Note: the PDK is modified. The flow below ran on IHP SG13G2 with a modified .lib file, in which the cells' delays, pin capacitances and power were randomly rescaled. The results are therefore not those of the original IHP SG13G2. The other PDK files (.lef, .gds, wire RC) are unchanged.

==> src/rtl/panel_pkg.sv <==
// Shared constants and types for the KA10 front-panel key sequencer.
package panel_pkg;

    localparam logic [3:0] KEY_DEP_NXT = 4'd0;
    localparam logic [3:0] KEY_DEP     = 4'd1;
    localparam logic [3:0] KEY_EX_NXT  = 4'd2;
    localparam logic [3:0] KEY_EXA     = 4'd3;
    localparam logic [3:0] KEY_EXE     = 4'd4;
    localparam logic [3:0] KEY_RESET   = 4'd5;
    localparam logic [3:0] KEY_STOP    = 4'd6;
    localparam logic [3:0] KEY_CONT    = 4'd7;
    localparam logic [3:0] KEY_STA     = 4'd8;
    localparam logic [3:0] KEY_RDI     = 4'd9;

    localparam logic [1:0] REG_DSH = 2'd0;
    localparam logic [1:0] REG_DSL = 2'd1;
    localparam logic [1:0] REG_CMD = 2'd2;
    localparam logic [1:0] REG_CLR = 2'd3;

    localparam int CMD_W = 59;
    localparam int CNT_W = 21;

    typedef enum logic [2:0] {
        ST_IDLE  = 3'd0,
        ST_WAITH = 3'd1,
        ST_SETUP = 3'd2,
        ST_PRESS = 3'd3,
        ST_GAPW  = 3'd4
    } seq_state_t;

    typedef struct packed {
        logic        wait_halt;
        logic [3:0]  code;
        logic [17:0] addr;
        logic [35:0] ds;
    } cmd_t;

    function automatic logic code_valid(input logic [3:0] code);
        return code <= KEY_RDI;
    endfunction

endpackage

==> src/rtl/panel_cmd_fifo.sv <==
// Command queue between the Avalon slave and the key sequencer; the oldest
// entry is always presented on dout.
module panel_cmd_fifo #(
    parameter int DEPTH = 4,
    parameter int CMD_W = 59
) (
    input  logic             clk,
    input  logic             reset,
    input  logic             push,
    input  logic [CMD_W-1:0] din,
    input  logic             pop,
    output logic [CMD_W-1:0] dout,
    output logic             full,
    output logic             empty
);
    localparam int AW = (DEPTH > 1) ? $clog2(DEPTH) : 1;

    logic [CMD_W-1:0] mem [DEPTH];
    logic [AW-1:0]    wr_ptr, rd_ptr;
    logic [AW:0]      count;
    logic             do_push, do_pop;

    assign full    = (count == (AW+1)'(DEPTH));
    assign empty   = (count == '0);
    assign do_push = push && !full;
    assign do_pop  = pop && !empty;
    assign dout    = mem[rd_ptr];

    always_ff @(posedge clk) begin
        if (do_push) mem[wr_ptr] <= din;
    end

    // Pointers wrap naturally because DEPTH is a power of two.
    always_ff @(posedge clk or negedge reset) begin
        if (!reset) begin
            wr_ptr <= '0;
            rd_ptr <= '0;
            count  <= '0;
        end else begin
            if (do_push) wr_ptr <= wr_ptr + AW'(1);
            if (do_pop)  rd_ptr <= rd_ptr + AW'(1);
            case ({do_push, do_pop})
                2'b10:   count <= count + (AW+1)'(1);
                2'b01:   count <= count - (AW+1)'(1);
                default: count <= count;
            endcase
        end
    end

endmodule

==> src/rtl/panel_keyseq.sv <==
// Operator-panel key sequencer: queues AS/DS/key commands written over Avalon
// and plays each one out as a single timed momentary key press.
module panel_keyseq
    import panel_pkg::*;
#(
    parameter int SETUP   = 4,
    parameter int HOLD    = 16,
    parameter int GAP     = 16,
    parameter int TIMEOUT = 1048576,
    parameter int DEPTH   = 4
) (
    input  logic         clk,
    input  logic         reset,
    input  logic [1:0]   s_address,
    input  logic         s_write,
    input  logic         s_read,
    input  logic [31:0]  s_writedata,
    output logic [31:0]  s_readdata,
    output logic         s_waitrequest,
    input  logic         ind_run,
    output logic [9:0]   keys,
    output logic [0:35]  ds,
    output logic [18:35] as,
    output logic         busy
);
    localparam logic [CNT_W-1:0] SETUP_LD = CNT_W'(SETUP - 1);
    localparam logic [CNT_W-1:0] HOLD_LD  = CNT_W'(HOLD - 1);
    localparam logic [CNT_W-1:0] GAP_LD   = CNT_W'(GAP - 1);
    localparam logic [CNT_W-1:0] TMO_LD   = CNT_W'(TIMEOUT - 1);

    seq_state_t       state;
    logic [CNT_W-1:0] cnt;
    logic [3:0]       cur_code;
    logic [0:35]      staged_ds;
    logic             err, tmo, ovf;
    logic             cmd_wr, clr_wr, cmd_ok, cnt_zero, tmo_evt;
    logic             fifo_push, fifo_pop, fifo_full, fifo_empty;
    logic [CMD_W-1:0] fifo_din, fifo_dout;
    cmd_t             head;
    logic             unused_sigs;

    assign s_waitrequest = 1'b0;
    assign cmd_wr    = s_write && (s_address == REG_CMD);
    assign clr_wr    = s_write && (s_address == REG_CLR);
    assign cmd_ok    = code_valid(s_writedata[21:18]);
    assign fifo_push = cmd_wr && cmd_ok && !fifo_full;
    assign fifo_pop  = (state == ST_IDLE) && !fifo_empty;
    assign fifo_din  = {s_writedata[22:0], staged_ds};
    assign head      = cmd_t'(fifo_dout);
    assign cnt_zero  = (cnt == '0);
    assign tmo_evt   = (state == ST_WAITH) && ind_run && cnt_zero;
    assign busy      = (state != ST_IDLE) || !fifo_empty;
    assign keys      = (state == ST_PRESS) ? (10'd1 << cur_code) : 10'd0;
    assign unused_sigs = ^{s_read, s_writedata[31:23]};

    panel_cmd_fifo #(.DEPTH(DEPTH), .CMD_W(CMD_W)) u_fifo (
        .clk   (clk),
        .reset (reset),
        .push  (fifo_push),
        .din   (fifo_din),
        .pop   (fifo_pop),
        .dout  (fifo_dout),
        .full  (fifo_full),
        .empty (fifo_empty)
    );

    always_ff @(posedge clk or negedge reset) begin
        if (!reset) begin
            staged_ds <= '0;
        end else if (s_write && s_address == REG_DSH) begin
            staged_ds[0:17] <= s_writedata[17:0];
        end else if (s_write && s_address == REG_DSL) begin
            staged_ds[18:35] <= s_writedata[17:0];
        end
    end

    // A flag raised in the same cycle as its clear stays raised.
    always_ff @(posedge clk or negedge reset) begin
        if (!reset) begin
            err <= 1'b0;
            tmo <= 1'b0;
            ovf <= 1'b0;
        end else begin
            if (clr_wr && s_writedata[4]) ovf <= 1'b0;
            if (clr_wr && s_writedata[5]) tmo <= 1'b0;
            if (clr_wr && s_writedata[6]) err <= 1'b0;
            if (cmd_wr && !cmd_ok) err <= 1'b1;
            if (cmd_wr && cmd_ok && fifo_full) ovf <= 1'b1;
            if (tmo_evt) tmo <= 1'b1;
        end
    end

    always_ff @(posedge clk or negedge reset) begin
        if (!reset) begin
            state    <= ST_IDLE;
            cnt      <= '0;
            cur_code <= '0;
            as       <= '0;
            ds       <= '0;
        end else begin
            case (state)
                ST_IDLE: begin
                    if (fifo_pop) begin
                        as       <= head.addr;
                        ds       <= head.ds;
                        cur_code <= head.code;
                        if (head.wait_halt) begin
                            state <= ST_WAITH;
                            cnt   <= TMO_LD;
                        end else begin
                            state <= ST_SETUP;
                            cnt   <= SETUP_LD;
                        end
                    end
                end
                ST_WAITH: begin
                    if (!ind_run) begin
                        state <= ST_SETUP;
                        cnt   <= SETUP_LD;
                    end else if (cnt_zero) begin
                        state <= ST_GAPW;
                        cnt   <= GAP_LD;
                    end else begin
                        cnt <= cnt - CNT_W'(1);
                    end
                end
                ST_SETUP: begin
                    if (cnt_zero) begin
                        state <= ST_PRESS;
                        cnt   <= HOLD_LD;
                    end else begin
                        cnt <= cnt - CNT_W'(1);
                    end
                end
                ST_PRESS: begin
                    if (cnt_zero) begin
                        state <= ST_GAPW;
                        cnt   <= GAP_LD;
                    end else begin
                        cnt <= cnt - CNT_W'(1);
                    end
                end
                ST_GAPW: begin
                    if (cnt_zero) state <= ST_IDLE;
                    else          cnt   <= cnt - CNT_W'(1);
                end
                default: state <= ST_IDLE;
            endcase
        end
    end

    always_comb begin
        s_readdata = '0;
        case (s_address)
            REG_DSH: s_readdata[17:0] = staged_ds[0:17];
            REG_DSL: s_readdata[17:0] = staged_ds[18:35];
            REG_CMD: s_readdata[6:0]  = {err, tmo, ovf, fifo_full, fifo_empty, busy, ind_run};
            default: s_readdata = '0;
        endcase
    end

endmodule

==> config.mk <==
export PLATFORM = ihp-sg13g2
export DESIGN_NAME = panel_keyseq
export DESIGN_NICKNAME = d
export VERILOG_FILES = /design/src/rtl/panel_pkg.sv /design/src/rtl/panel_cmd_fifo.sv /design/src/rtl/panel_keyseq.sv
export SDC_FILE = /design/constraint.sdc
export NUM_CORES = 1
export LEC_CHECK = 0
export BUFFER_PORTS_ARGS = -buffer_cell sg13g2_buf_2
export CORE_ASPECT_RATIO = 0.6
export CORE_MARGIN = 30
export CORE_UTILIZATION = 45
export DETAILED_ROUTE_END_ITERATION = 8
export LIB_FILES = /design/modified/sg13g2_stdcell_typ_1p20V_25C.lib
export PLACE_DENSITY = 0.64
export SLEW_MARGIN = 5
export SYNTH_ARGS = -nofsm -noshare
export SYNTH_HDL_FRONTEND = slang
export SYNTH_SLANG_ARGS = --single-unit
==> constraint.sdc <==
create_clock -name clk -period 3.25 [get_ports clk]
set_clock_uncertainty 0.2 [all_clocks]
set_input_delay 0.1625 -clock clk [delete_from_list [all_inputs] [get_ports clk]]
set_output_delay 0.1625 -clock clk [all_outputs]
set_load 0.1 [all_outputs]
==> ihp-sg13g2_excerpts/config.mk <==
# Some lines of ihp-sg13g2/config.mk
# A value set with ?= is a default, which the design's own settings replace.
export DONT_USE_CELLS += \
sg13g2_lgcp_1 \
sg13g2_sighold \
sg13g2_slgcp_1 \
sg13g2_dfrbp_2
export IO_PLACER_V ?= Metal2
export IO_PLACER_H ?= Metal3
export MIN_ROUTING_LAYER    ?= Metal2
export MAX_ROUTING_LAYER    ?= Metal5
==> ihp-sg13g2_excerpts/tech.lef <==
# Some lines of ihp-sg13g2/lef/sg13g2_tech.lef
LAYER Metal2
  TYPE ROUTING ;
  DIRECTION VERTICAL ;
  PITCH 0.48 ;
  WIDTH 0.20 ;
END Metal2
LAYER Metal3
  TYPE ROUTING ;
  DIRECTION HORIZONTAL ;
  PITCH 0.42 ;
  WIDTH 0.20 ;
END Metal3
LAYER Metal4
  TYPE ROUTING ;
  DIRECTION VERTICAL ;
  PITCH 0.48 ;
  WIDTH 0.20 ;
END Metal4
LAYER Metal5
  TYPE ROUTING ;
  DIRECTION HORIZONTAL ;
  PITCH 0.42 ;
  WIDTH 0.20 ;
END Metal5
# Some lines of ihp-sg13g2/lef/sg13g2_stdcell.lef
SITE CoreSite
  CLASS CORE ;
  SIZE 0.48 BY 3.78 ;
END CoreSite
==> ihp-sg13g2_excerpts/setRC.tcl <==
# Some lines of ihp-sg13g2/setRC.tcl
# Resistance in kohm and capacitance in pF, per um of wire. Final timing uses extracted values instead.
set_layer_rc -layer Metal2 -resistance 2.53519E-03 -capacitance 1.69121E-04
set_layer_rc -layer Metal3 -resistance 1.54329E-03 -capacitance 1.82832E-04
set_layer_rc -layer Metal4 -resistance 6.31424E-04 -capacitance 1.66454E-04
set_layer_rc -layer Metal5 -resistance 6.84051E-04 -capacitance 8.57431E-05
set_wire_rc -signal -resistance 2.07259E-03 -capacitance 1.73072E-04
set_wire_rc -clock -resistance 2.48603E-03 -capacitance 1.44812E-04
==> ihp-sg13g2_excerpts/modified/cells.lib <==
/* modified .lib: these are not the original PDK's values */
/* An excerpt, not the whole library; the values are the modified ones that the flow read. Cells:
   for some kinds of gate, the type with the most instances after synthesis. Some cells of the worst
   setup path after synthesis are included. Delay tables are given for some arcs of that path, cut
   to the rows and columns near its slews and loads. Where several tables fit an arc's edges, the
   slowest sets its delay; tables that set no delay on this path are left out. Further tables are
   examples, with their first few index points only. Everything else is left out. */
/* /design/modified/sg13g2_stdcell_typ_1p20V_25C.lib (modified) */
library (sg13g2_stdcell_typ_1p20V_25C) {
  delay_model : table_lookup;
  capacitive_load_unit (1,pf);
  leakage_power_unit : "1pW";
  time_unit : "1ns";
  voltage_unit : "1V";
  nom_voltage : 1.2;
  power_lut_template (POWER_7x7ds1) {
    variable_1 : input_transition_time;
    variable_2 : total_output_net_capacitance;
  }
  lu_table_template (TIMING_DELAY_7x7ds1) {
    variable_1 : input_net_transition;
    variable_2 : total_output_net_capacitance;
  }
  power_lut_template (passive_POWER_7x1ds1) {
    variable_1 : input_transition_time;
  }
  cell (sg13g2_a21oi_1) {
    area : 9.072;
    cell_leakage_power : 124.78;
    pin (Y) {
      direction : "output";
      function : "!((A1*A2)+B1)";
      timing () {
        related_pin : "A1";
        timing_sense : negative_unate;
        timing_type : combinational;
        cell_rise (TIMING_DELAY_7x7ds1) {
          index_1 ("0.0186, 0.0966");
          index_2 ("0.001, 0.0234");
          values ( \
            "0.0591069, 0.225166", \
            "0.0915362, 0.266064" \
          );
        }
      }
    }
    pin (A1) {
      direction : "input";
      capacitance : 0.0029235;
    }
    pin (A2) {
      direction : "input";
      capacitance : 0.00295801;
    }
    pin (B1) {
      direction : "input";
      capacitance : 0.00279194;
    }
  }
  cell (sg13g2_and2_1) {
    area : 9.072;
    cell_leakage_power : 184.397;
    pin (X) {
      direction : "output";
      function : "(A*B)";
      timing () {
        related_pin : "A";
        timing_sense : positive_unate;
        timing_type : combinational;
        cell_rise (TIMING_DELAY_7x7ds1) {
          index_1 ("0.0186, 0.0966");
          index_2 ("0.001, 0.0234");
          values ( \
            "0.0954684, 0.194518", \
            "0.141822, 0.242273" \
          );
        }
      }
    }
    pin (A) {
      direction : "input";
      capacitance : 0.00183064;
    }
    pin (B) {
      direction : "input";
      capacitance : 0.00182601;
    }
  }
  cell (sg13g2_buf_1) {
    area : 7.2576;
    cell_leakage_power : 137.896;
    pin (X) {
      direction : "output";
      function : "A";
      internal_power () {
        related_pin : "A";
        rise_power (POWER_7x7ds1) {
          index_1 ("0.0186, 0.0966");
          index_2 ("0.001, 0.0234");
          values ( \
            "0.0049144, 0.005267", \
            "0.00468102, 0.00497003" \
          );
        }
      }
    }
    pin (A) {
      direction : "input";
      capacitance : 0.00174281;
    }
  }
  cell (sg13g2_buf_2) {
    area : 9.072;
    pin (X) {
      direction : "output";
      function : "A";
      timing () {
        related_pin : "A";
        timing_sense : positive_unate;
        timing_type : combinational;
        cell_fall (TIMING_DELAY_7x7ds1) {
          index_1 ("0.0186, 0.0966");
          index_2 ("0.001, 0.0468, 0.078");
          values ( \
            "0.0756991, 0.151984, 0.195555", \
            "0.120688, 0.198585, 0.242261" \
          );
        }
      }
    }
    pin (A) {
      direction : "input";
      capacitance : 0.00201683;
    }
  }
  cell (sg13g2_dfrbpq_1) {
    area : 48.9888;
    cell_leakage_power : 561.568;
    pin (Q) {
      direction : "output";
      function : "IQ";
      timing () {
        related_pin : "CLK";
        timing_sense : non_unate;
        timing_type : rising_edge;
        cell_fall (TIMING_DELAY_7x7ds1) {
          index_1 ("0.0186, 0.0966");
          index_2 ("0.001, 0.0234");
          values ( \
            "0.171256, 0.232121", \
            "0.213002, 0.274007" \
          );
        }
      }
    }
    pin (CLK) {
      direction : "input";
      capacitance : 0.00293586;
      internal_power () {
        rise_power (passive_POWER_7x1ds1) {
          index_1 ("0.0186, 0.0966");
          values ( \
            "0.00950025, 0.00916803" \
          );
        }
      }
    }
    pin (D) {
      direction : "input";
      capacitance : 0.0015048;
    }
    pin (RESET_B) {
      direction : "input";
      capacitance : 0.00539186;
    }
    ff (IQ,IQN) {
      clear : "RESET_B'";
      clocked_on : "CLK";
      next_state : "D";
    }
  }
  cell (sg13g2_inv_1) {
    area : 5.4432;
    cell_leakage_power : 44.7323;
    pin (Y) {
      direction : "output";
      function : "!(A)";
      timing () {
        related_pin : "A";
        timing_sense : negative_unate;
        timing_type : combinational;
        cell_rise (TIMING_DELAY_7x7ds1) {
          index_1 ("0.0186, 0.0966, 0.174");
          index_2 ("0.001, 0.0234, 0.039");
          values ( \
            "0.0232381, 0.0959335, 0.144795", \
            "0.0450117, 0.143938, 0.194746", \
            "0.055889, 0.181964, 0.238698" \
          );
        }
      }
    }
    pin (A) {
      direction : "input";
      capacitance : 0.00223661;
    }
  }
  cell (sg13g2_mux2_1) {
    area : 18.144;
    cell_leakage_power : 197.071;
    pin (X) {
      direction : "output";
      function : "(!S*A0)+(S*A1)";
      timing () {
        related_pin : "A0";
        timing_sense : positive_unate;
        timing_type : combinational;
        cell_rise (TIMING_DELAY_7x7ds1) {
          index_1 ("0.0186, 0.0966");
          index_2 ("0.001, 0.0234, 0.039");
          values ( \
            "0.068431, 0.1296, 0.168049", \
            "0.0991918, 0.160649, 0.199182" \
          );
        }
      }
      internal_power () {
        related_pin : "S";
        rise_power (POWER_7x7ds1) {
          index_1 ("0.0186, 0.0966, 0.174");
          index_2 ("0.001, 0.0234");
          values ( \
            "0.00934907, 0.00974109", \
            "0.00925499, 0.00962713", \
            "0.00922286, 0.00952207" \
          );
        }
      }
    }
    pin (A0) {
      direction : "input";
      capacitance : 0.00266933;
    }
    pin (A1) {
      direction : "input";
      capacitance : 0.00276923;
    }
    pin (S) {
      direction : "input";
      capacitance : 0.0048483;
    }
  }
  cell (sg13g2_nand2_1) {
    area : 7.2576;
    cell_leakage_power : 91.8075;
    pin (Y) {
      direction : "output";
      function : "!(A*B)";
      timing () {
        related_pin : "A";
        timing_sense : negative_unate;
        timing_type : combinational;
        cell_fall (TIMING_DELAY_7x7ds1) {
          index_1 ("0.174, 0.3294, 0.6408");
          index_2 ("0.0648, 0.108");
          values ( \
            "0.456665, 0.67011", \
            "0.551144, 0.770257", \
            "0.707184, 0.9548" \
          );
        }
      }
      timing () {
        related_pin : "B";
        timing_sense : negative_unate;
        timing_type : combinational;
        cell_rise (TIMING_DELAY_7x7ds1) {
          index_1 ("0.6408, 1.263, 2.5074");
          index_2 ("0.001, 0.0234");
          values ( \
            "0.12857, 0.364747", \
            "0.15866, 0.488793", \
            "0.187451, 0.642089" \
          );
        }
      }
    }
    pin (A) {
      direction : "input";
      capacitance : 0.00219331;
    }
    pin (B) {
      direction : "input";
      capacitance : 0.00226337;
    }
  }
  cell (sg13g2_nor2_1) {
    area : 7.2576;
    cell_leakage_power : 62.1926;
    pin (Y) {
      direction : "output";
      function : "!(A+B)";
    }
    pin (A) {
      direction : "input";
      capacitance : 0.00325353;
    }
    pin (B) {
      direction : "input";
      capacitance : 0.00312339;
    }
  }
  cell (sg13g2_nor3_1) {
    area : 9.072;
    pin (Y) {
      direction : "output";
      function : "!(A+B+C)";
      timing () {
        related_pin : "A";
        timing_sense : negative_unate;
        timing_type : combinational;
        cell_rise (TIMING_DELAY_7x7ds1) {
          index_1 ("0.0186, 0.0966");
          index_2 ("0.001, 0.0234, 0.039");
          values ( \
            "0.0859786, 0.308674, 0.461599", \
            "0.114621, 0.339342, 0.492746" \
          );
        }
      }
    }
    pin (A) {
      direction : "input";
      capacitance : 0.00322175;
    }
    pin (B) {
      direction : "input";
      capacitance : 0.00323382;
    }
    pin (C) {
      direction : "input";
      capacitance : 0.00310167;
    }
  }
  cell (sg13g2_o21ai_1) {
    area : 9.072;
    cell_leakage_power : 183.628;
    pin (Y) {
      direction : "output";
      function : "!((A1+A2)*B1)";
      timing () {
        related_pin : "B1";
        timing_sense : negative_unate;
        timing_type : combinational;
        when : "(!A1 * A2)";
        cell_fall (TIMING_DELAY_7x7ds1) {
          index_1 ("0.0966, 0.174, 0.3294");
          index_2 ("0.0648, 0.108");
          values ( \
            "0.373457, 0.570871", \
            "0.417836, 0.615209", \
            "0.500196, 0.703126" \
          );
        }
      }
    }
    pin (A1) {
      direction : "input";
      capacitance : 0.0028321;
    }
    pin (A2) {
      direction : "input";
      capacitance : 0.0028061;
    }
    pin (B1) {
      direction : "input";
      capacitance : 0.00269609;
    }
  }
  cell (sg13g2_or4_1) {
    area : 14.5152;
    cell_leakage_power : 176.235;
    pin (X) {
      direction : "output";
      function : "(A+B+C+D)";
      timing () {
        related_pin : "A";
        timing_sense : positive_unate;
        timing_type : combinational;
        cell_rise (TIMING_DELAY_7x7ds1) {
          index_1 ("0.0186, 0.0966");
          index_2 ("0.001, 0.0234");
          values ( \
            "0.110106, 0.223621", \
            "0.180327, 0.293592" \
          );
        }
      }
    }
    pin (A) {
      direction : "input";
      capacitance : 0.00194089;
    }
    pin (B) {
      direction : "input";
      capacitance : 0.00187286;
    }
    pin (C) {
      direction : "input";
      capacitance : 0.00184829;
    }
    pin (D) {
      direction : "input";
      capacitance : 0.00178672;
    }
  }
  cell (sg13g2_tiehi) {
    area : 7.2576;
    cell_leakage_power : 47.0335;
    pin (L_HI) {
      direction : "output";
      function : "1";
    }
  }
  cell (sg13g2_xnor2_1) {
    area : 14.5152;
    cell_leakage_power : 165.552;
    pin (Y) {
      direction : "output";
      function : "!(A^B)";
      timing () {
        related_pin : "A";
        timing_sense : non_unate;
        timing_type : combinational;
        cell_rise (TIMING_DELAY_7x7ds1) {
          index_1 ("0.0186, 0.0966, 0.174");
          index_2 ("0.001, 0.0234, 0.039");
          values ( \
            "0.0908415, 0.311313, 0.461499", \
            "0.136836, 0.365034, 0.515828", \
            "0.165409, 0.411433, 0.56353" \
          );
        }
      }
    }
    pin (A) {
      direction : "input";
      capacitance : 0.00432878;
    }
    pin (B) {
      direction : "input";
      capacitance : 0.003918;
    }
  }
}
The following results are with the modified .lib, not the original.
[The excerpt's cells in the synthesized netlist]
Instances and area
  dfrbpq_1: number 364, area of all instances 17831.9 µm²
  mux2_1: number 329, area of all instances 5969.4 µm²
  buf_1: number 116, area of all instances 841.9 µm²
  nand2_1: number 54, area of all instances 391.9 µm²
  o21ai_1: number 48, area of all instances 435.5 µm²
  a21oi_1: number 44, area of all instances 399.2 µm²
  nor2_1: number 32, area of all instances 232.2 µm²
  buf_2: number 24, area of all instances 217.7 µm²
  nor3_1: number 17, area of all instances 154.2 µm²
  and2_1: number 15, area of all instances 136.1 µm²
  inv_1: number 12, area of all instances 65.3 µm²
  or4_1: number 6, area of all instances 87.1 µm²
  xnor2_1: number 5, area of all instances 72.6 µm²
  tiehi: number 1, area of all instances 7.3 µm²
  types not in the excerpt (24): number 137, area of all instances 3284.0 µm²
  all cells: number 1204, area of all instances 30126.2 µm²

[Cell delays on the worst setup path before layout]
OpenSTA, ideal clock, no wires.
Launch
  path type: flip-flop to output port
  clock arrival at the launching flip-flop: 0.0000 ns
Arc by arc
  dfrbpq_1: pins CLK to Q, transitions rise to fall, input transition 0.0000 ns, fanout 1, load capacitance 0.0020 pF, arc delay 0.1640 ns, output arrival 0.1640 ns
  buf_2: pins A to X, transitions fall to fall, input transition 0.0192 ns, fanout 9, load capacitance 0.0262 pF, arc delay 0.1180 ns, output arrival 0.2819 ns
  nor3_1: pins A to Y, transitions fall to rise, input transition 0.0646 ns, fanout 6, load capacitance 0.0168 pF, arc delay 0.2608 ns, output arrival 0.5427 ns
  nand2_1: pins A to Y, transitions rise to fall, input transition 0.2764 ns, fanout 2, load capacitance 0.1022 pF, arc delay 0.7068 ns, output arrival 1.2495 ns
  nand2_1: pins B to Y, transitions fall to rise, input transition 0.7038 ns, fanout 1, load capacitance 0.0028 pF, arc delay 0.1510 ns, output arrival 1.4005 ns
  o21ai_1: pins B1 to Y, transitions rise to fall, input transition 0.1414 ns, fanout 1, load capacitance 0.1000 pF, arc delay 0.5600 ns, output arrival 1.9605 ns
At the end point
  arrival: 1.9605 ns
  required time: 2.8875 ns
  setup slack: 0.9270 ns

The following results are with the modified .lib, not the original.
==> impl_summary.md <==
STA
Measured against its own limit, the worst slew margin works out to 77.6%. For the pin with the worst max-slew slack, the measured transition is between 500 and 600 ps. Setup violations remaining at the end of the flow were counted as 0. Setup repair after global routing left no endpoint under its margin. The number of endpoints with negative hold slack in the final report came to 0. The maximum clock rate is approximately 360 MHz. The clock period could shrink to 2770 ps.

The max-fanout violation count is 0. The total count of max-transition violations in the final report is 0. The final critical path takes up 85.2% of the cycle. For the final routed database, the setup TNS stands at 0 ps.

Setup path
The largest stage delay on the critical path is 450 ps. The endpoint arrival time on the critical path is 2770 ps. The critical path goes through dlygate4sd3_1, buf_2, o21ai_1, nand4_1, nand2b_1, nor2_1, nand2b_1, buf_2, buf_1, mux2_1.

At the worst endpoint, the required time is 3250 ps. The number of buffers and inverters on the critical path is 4. The worst setup path is captured at a flop.

The slowest cell on the critical path is dlygate4sd3_1. The category of the worst setup path launch point is an input port. In this run the worst path has a maximum fanout of 8. The family with the most delay on the worst path is buffers and inverters. The path type of the worst setup path is input port to flop.

Layout
Compared with the post-synthesis result, the final layout area differs by 17.3%. The number of antenna cells inserted is 0. The commonest non-fill, non-tap cell in the layout is dfrbpq_1. Leaving out fill and tap cells, the most frequent cells in the layout are 364 x dfrbpq_1, 329 x mux2_1, 236 x tiehi, 121 x buf_2, 110 x buf_1. The post-layout instance count excluding filler cells is ~1600.

In the final layout, the share of cells above drive strength 1 is 11.6%. The net count of the finished layout is 1637.

Clocking
The total CTS buffers is 55. The tree built by TritonCTS fans out to between 300 and 400 sinks. The later pin in the worst-skew pair is clocked with a latency of around 340 ps. The clock tree from TritonCTS is done. The tree is rooted in a buf_16. Clock-pin slew was measured on the worst setup and hold paths at 30 ps. No sink is reached through more buffers than the 3 on the longest clock path. The number of buffers added for setup after CTS is 0. The number of H-tree branching levels is 3.

Synth
The number of warnings reported in the yosys synthesis log is 1. The total of flip-flops plus latches after synthesis is 364. By area the synthesized netlist is led by dfrbpq_1 59%, mux2_1 20%, mux4_1 7.5%, buf_1 2.8%, o21ai_1 1.4%. Dividing the synthesized area by the synthesized cell count gives 25.0 µm². The netlist area before placement is approximately 0.03 mm². The top cell type's share of synthesized area is between 50% and 60%.

The number of different library cells used by synthesis comes to 38. The leading area contributor after synthesis is dfrbpq_1. The share of synthesized area occupied by flip-flops and latches is about three fifths. The instance count of the mapped netlist is between 1000 and 1500.

Floorplan
The height of the chip is 260 µm. The die span in x is 394 µm. The number of top-level design ports is 137.

The initial core utilization is 45.9%. The number of placement rows is 52. The full die area is 0.103 mm². Tap insertion was completed with 0 tapcells. The core area is 0.0656 mm².

Detailed routing
The total Metal3 wirelength after detailed routing is about 26000 µm. Using the TritonRoute via totals, the vias-per-cell ratio works out to 5.99. The number of design rule violations left after detail routing is 0. Once detail routing completed, the nets flagged for antenna violations numbered 0. The first-pass detailed-route iteration total is 4.

Summed over all layers, the routed wires come to 54300 µm. The detailed router put a total of about 27000 µm of wire on Metal2. The length of routed Metal4 wiring is 960 µm. The number of vias after detailed routing is 9577. Routed signal wires occupy layers up through Metal5. The starting DRC count in detailed routing is 308. The per-cell routed wire length is 34.0 µm.

Placement
The total half-perimeter wirelength after legalization and detailed placement is 41500 µm. The routability congestion estimate from global placement is 0.475. The count of buffers added on input and output ports is between 100 and 150. Including well taps, the total number of placed cells is 1516.

GRT
The aggregate global routing overflow is 0. The number of antenna violations at the first check in global routing is 0. Entering global routing, the biggest net connects 9 pins.

The total routing usage reported by global routing is just under 7%. The wire length of the first global-routing pass is 81500 µm. The via count of the first global-routing pass is around 11000.

Power and ir drop
After layout, the design draws a total of 15900 µW. The power density normalized to cell area is 449 mW/mm². The maximum VDD drop is 6340 µV. The leakage power is 1.86 µW.

Flow run
The max capacitance violation total is 0.

Min path
In this run the worst hold path is classified as input port to flop.

Outcome
The run finished with clean final reports.
-- state kept, by name (all words and copies together), names as in the netlist --
register and flops:
ds 36, u_fifo.count 3, staged_ds 36, state 3, tmo 1, ovf 1
u_fifo.wr_ptr 2, cnt 21, u_fifo.rd_ptr 2, cur_code 4, u_fifo.mem 236, as 18
err 1
-- repair_timing --
| item | 4_1_cts | 5_1_grt |
|---|---|---|
| resized for setup | 0 | 0 |
| hold endpoints to repair | 132 | 0 |
| setup endpoints to repair | 0 | 0 |
| hold buffers | 25 | 0 |
-- tightest hold or removal path, stage by stage --
cell and delay [ps]:
buf_2 120, nand4_1 170, o21ai_1 100
-- routing by layer --
| metal | vias up | global-route usage [%] |
|---|---|---|
| Metal3 | 88 | 12.3 |
| Metal2 | 4367 | 15.1 |
| Metal4 | 3 | 0.0934 |
| Metal1 | 5119 | - |
| Metal5 | - | 0 |
-- Yosys cell counts (all sizes together) --
library cell / number
nand3b: 1
nor2: 33
and2: 15
dfrbpq: 364
mux4: 59
a221oi: 2
a21o: 3
nand2b: 5
or4: 6
nand4: 5
xnor2: 5
a21oi: 45
tielo: 1
nand3: 5
tiehi: 1
inv: 12
a22oi: 2
nor3: 18
nand2: 55
and4: 1
or3: 1
mux2: 329
and3: 1
xor2: 1
buf: 168
or2: 2
nor2b: 7
o21ai: 48
nor4: 9
-- power breakdown --
| part | internal [µW] | total [µW] | switching [µW] |
|---|---|---|---|
| Clock | 2230 | 3480 | 1250 |
| Combinational | 2030 | 4230 | 2200 |
| Sequential | 7400 | 8150 | 753 |
-- final timing paths --
| check | depth (start not counted) | slack (ps) | to | startpoint |
|---|---|---|---|---|
| worst max-delay path | 10 | 480 | u_fifo.mem[0][53]$_DFFE_PP_ | s_writedata[20] |
| worst min-delay path | 3 | 60 | ovf$_DFFE_PN0P_ | s_address[1] |
| worst max register to register | 5 | 920 | as[18]$_DFFE_PN0P_ | state[1]$_DFFE_PN0P_ |
| worst min register to register | 1 | 120 | ds[32]$_DFFE_PN0P_ | ds[32]$_DFFE_PN0P_ |
| max in group asynchronous | 4 | 1950 | as[34]$_DFFE_PN0P_ | reset |
| min in group asynchronous | 2 | 110 | ds[19]$_DFFE_PN0P_ | reset |
-- final cells by class --
cell class,instances,area [µm²]
Multi-Input combinational cell,658,10700
Sequential cell,364,17800
Timing Repair Buffer,256,2300
Clock buffer,58,2630
Tie cell,251,1820
Fill cell,3325,30200
Inverter,12,65.3
-- metrics by stage --
| step | hold slack (ps) | setup WS, ps | cell area, µm² | utilization [%] |
|---|---|---|---|---|
| finish | 59.9 | 481 | 35300 | 53.9 |
| global placement | 111 | 597 | 32300 | 49.3 |
| CTS | 15.4 | 455 | 35300 | 53.9 |
| detailed placement | 116 | 561 | 32300 | 49.3 |
| global route | 19.8 | 273 | 35300 | 53.9 |
| floorplan | 70.2 | 927 | 31900 | - |
-- cell families (layout without fill, tap and decap cells) --
family                    Yosys count  in the layout  share of synthesized area [%]
and+or+nand+nor                   164            164                           4.79
buffers and inverters             180            326                           5.29
muxes                             388            388                           27.3
DFF                               364            364                           59.2
AOI/OAI and AO/OA                 100            100                           3.11
other                               2            251                         0.0482
xor gates and xnor gates            6              6                          0.289
No activity file was read; power rests on OpenSTA's default activity.
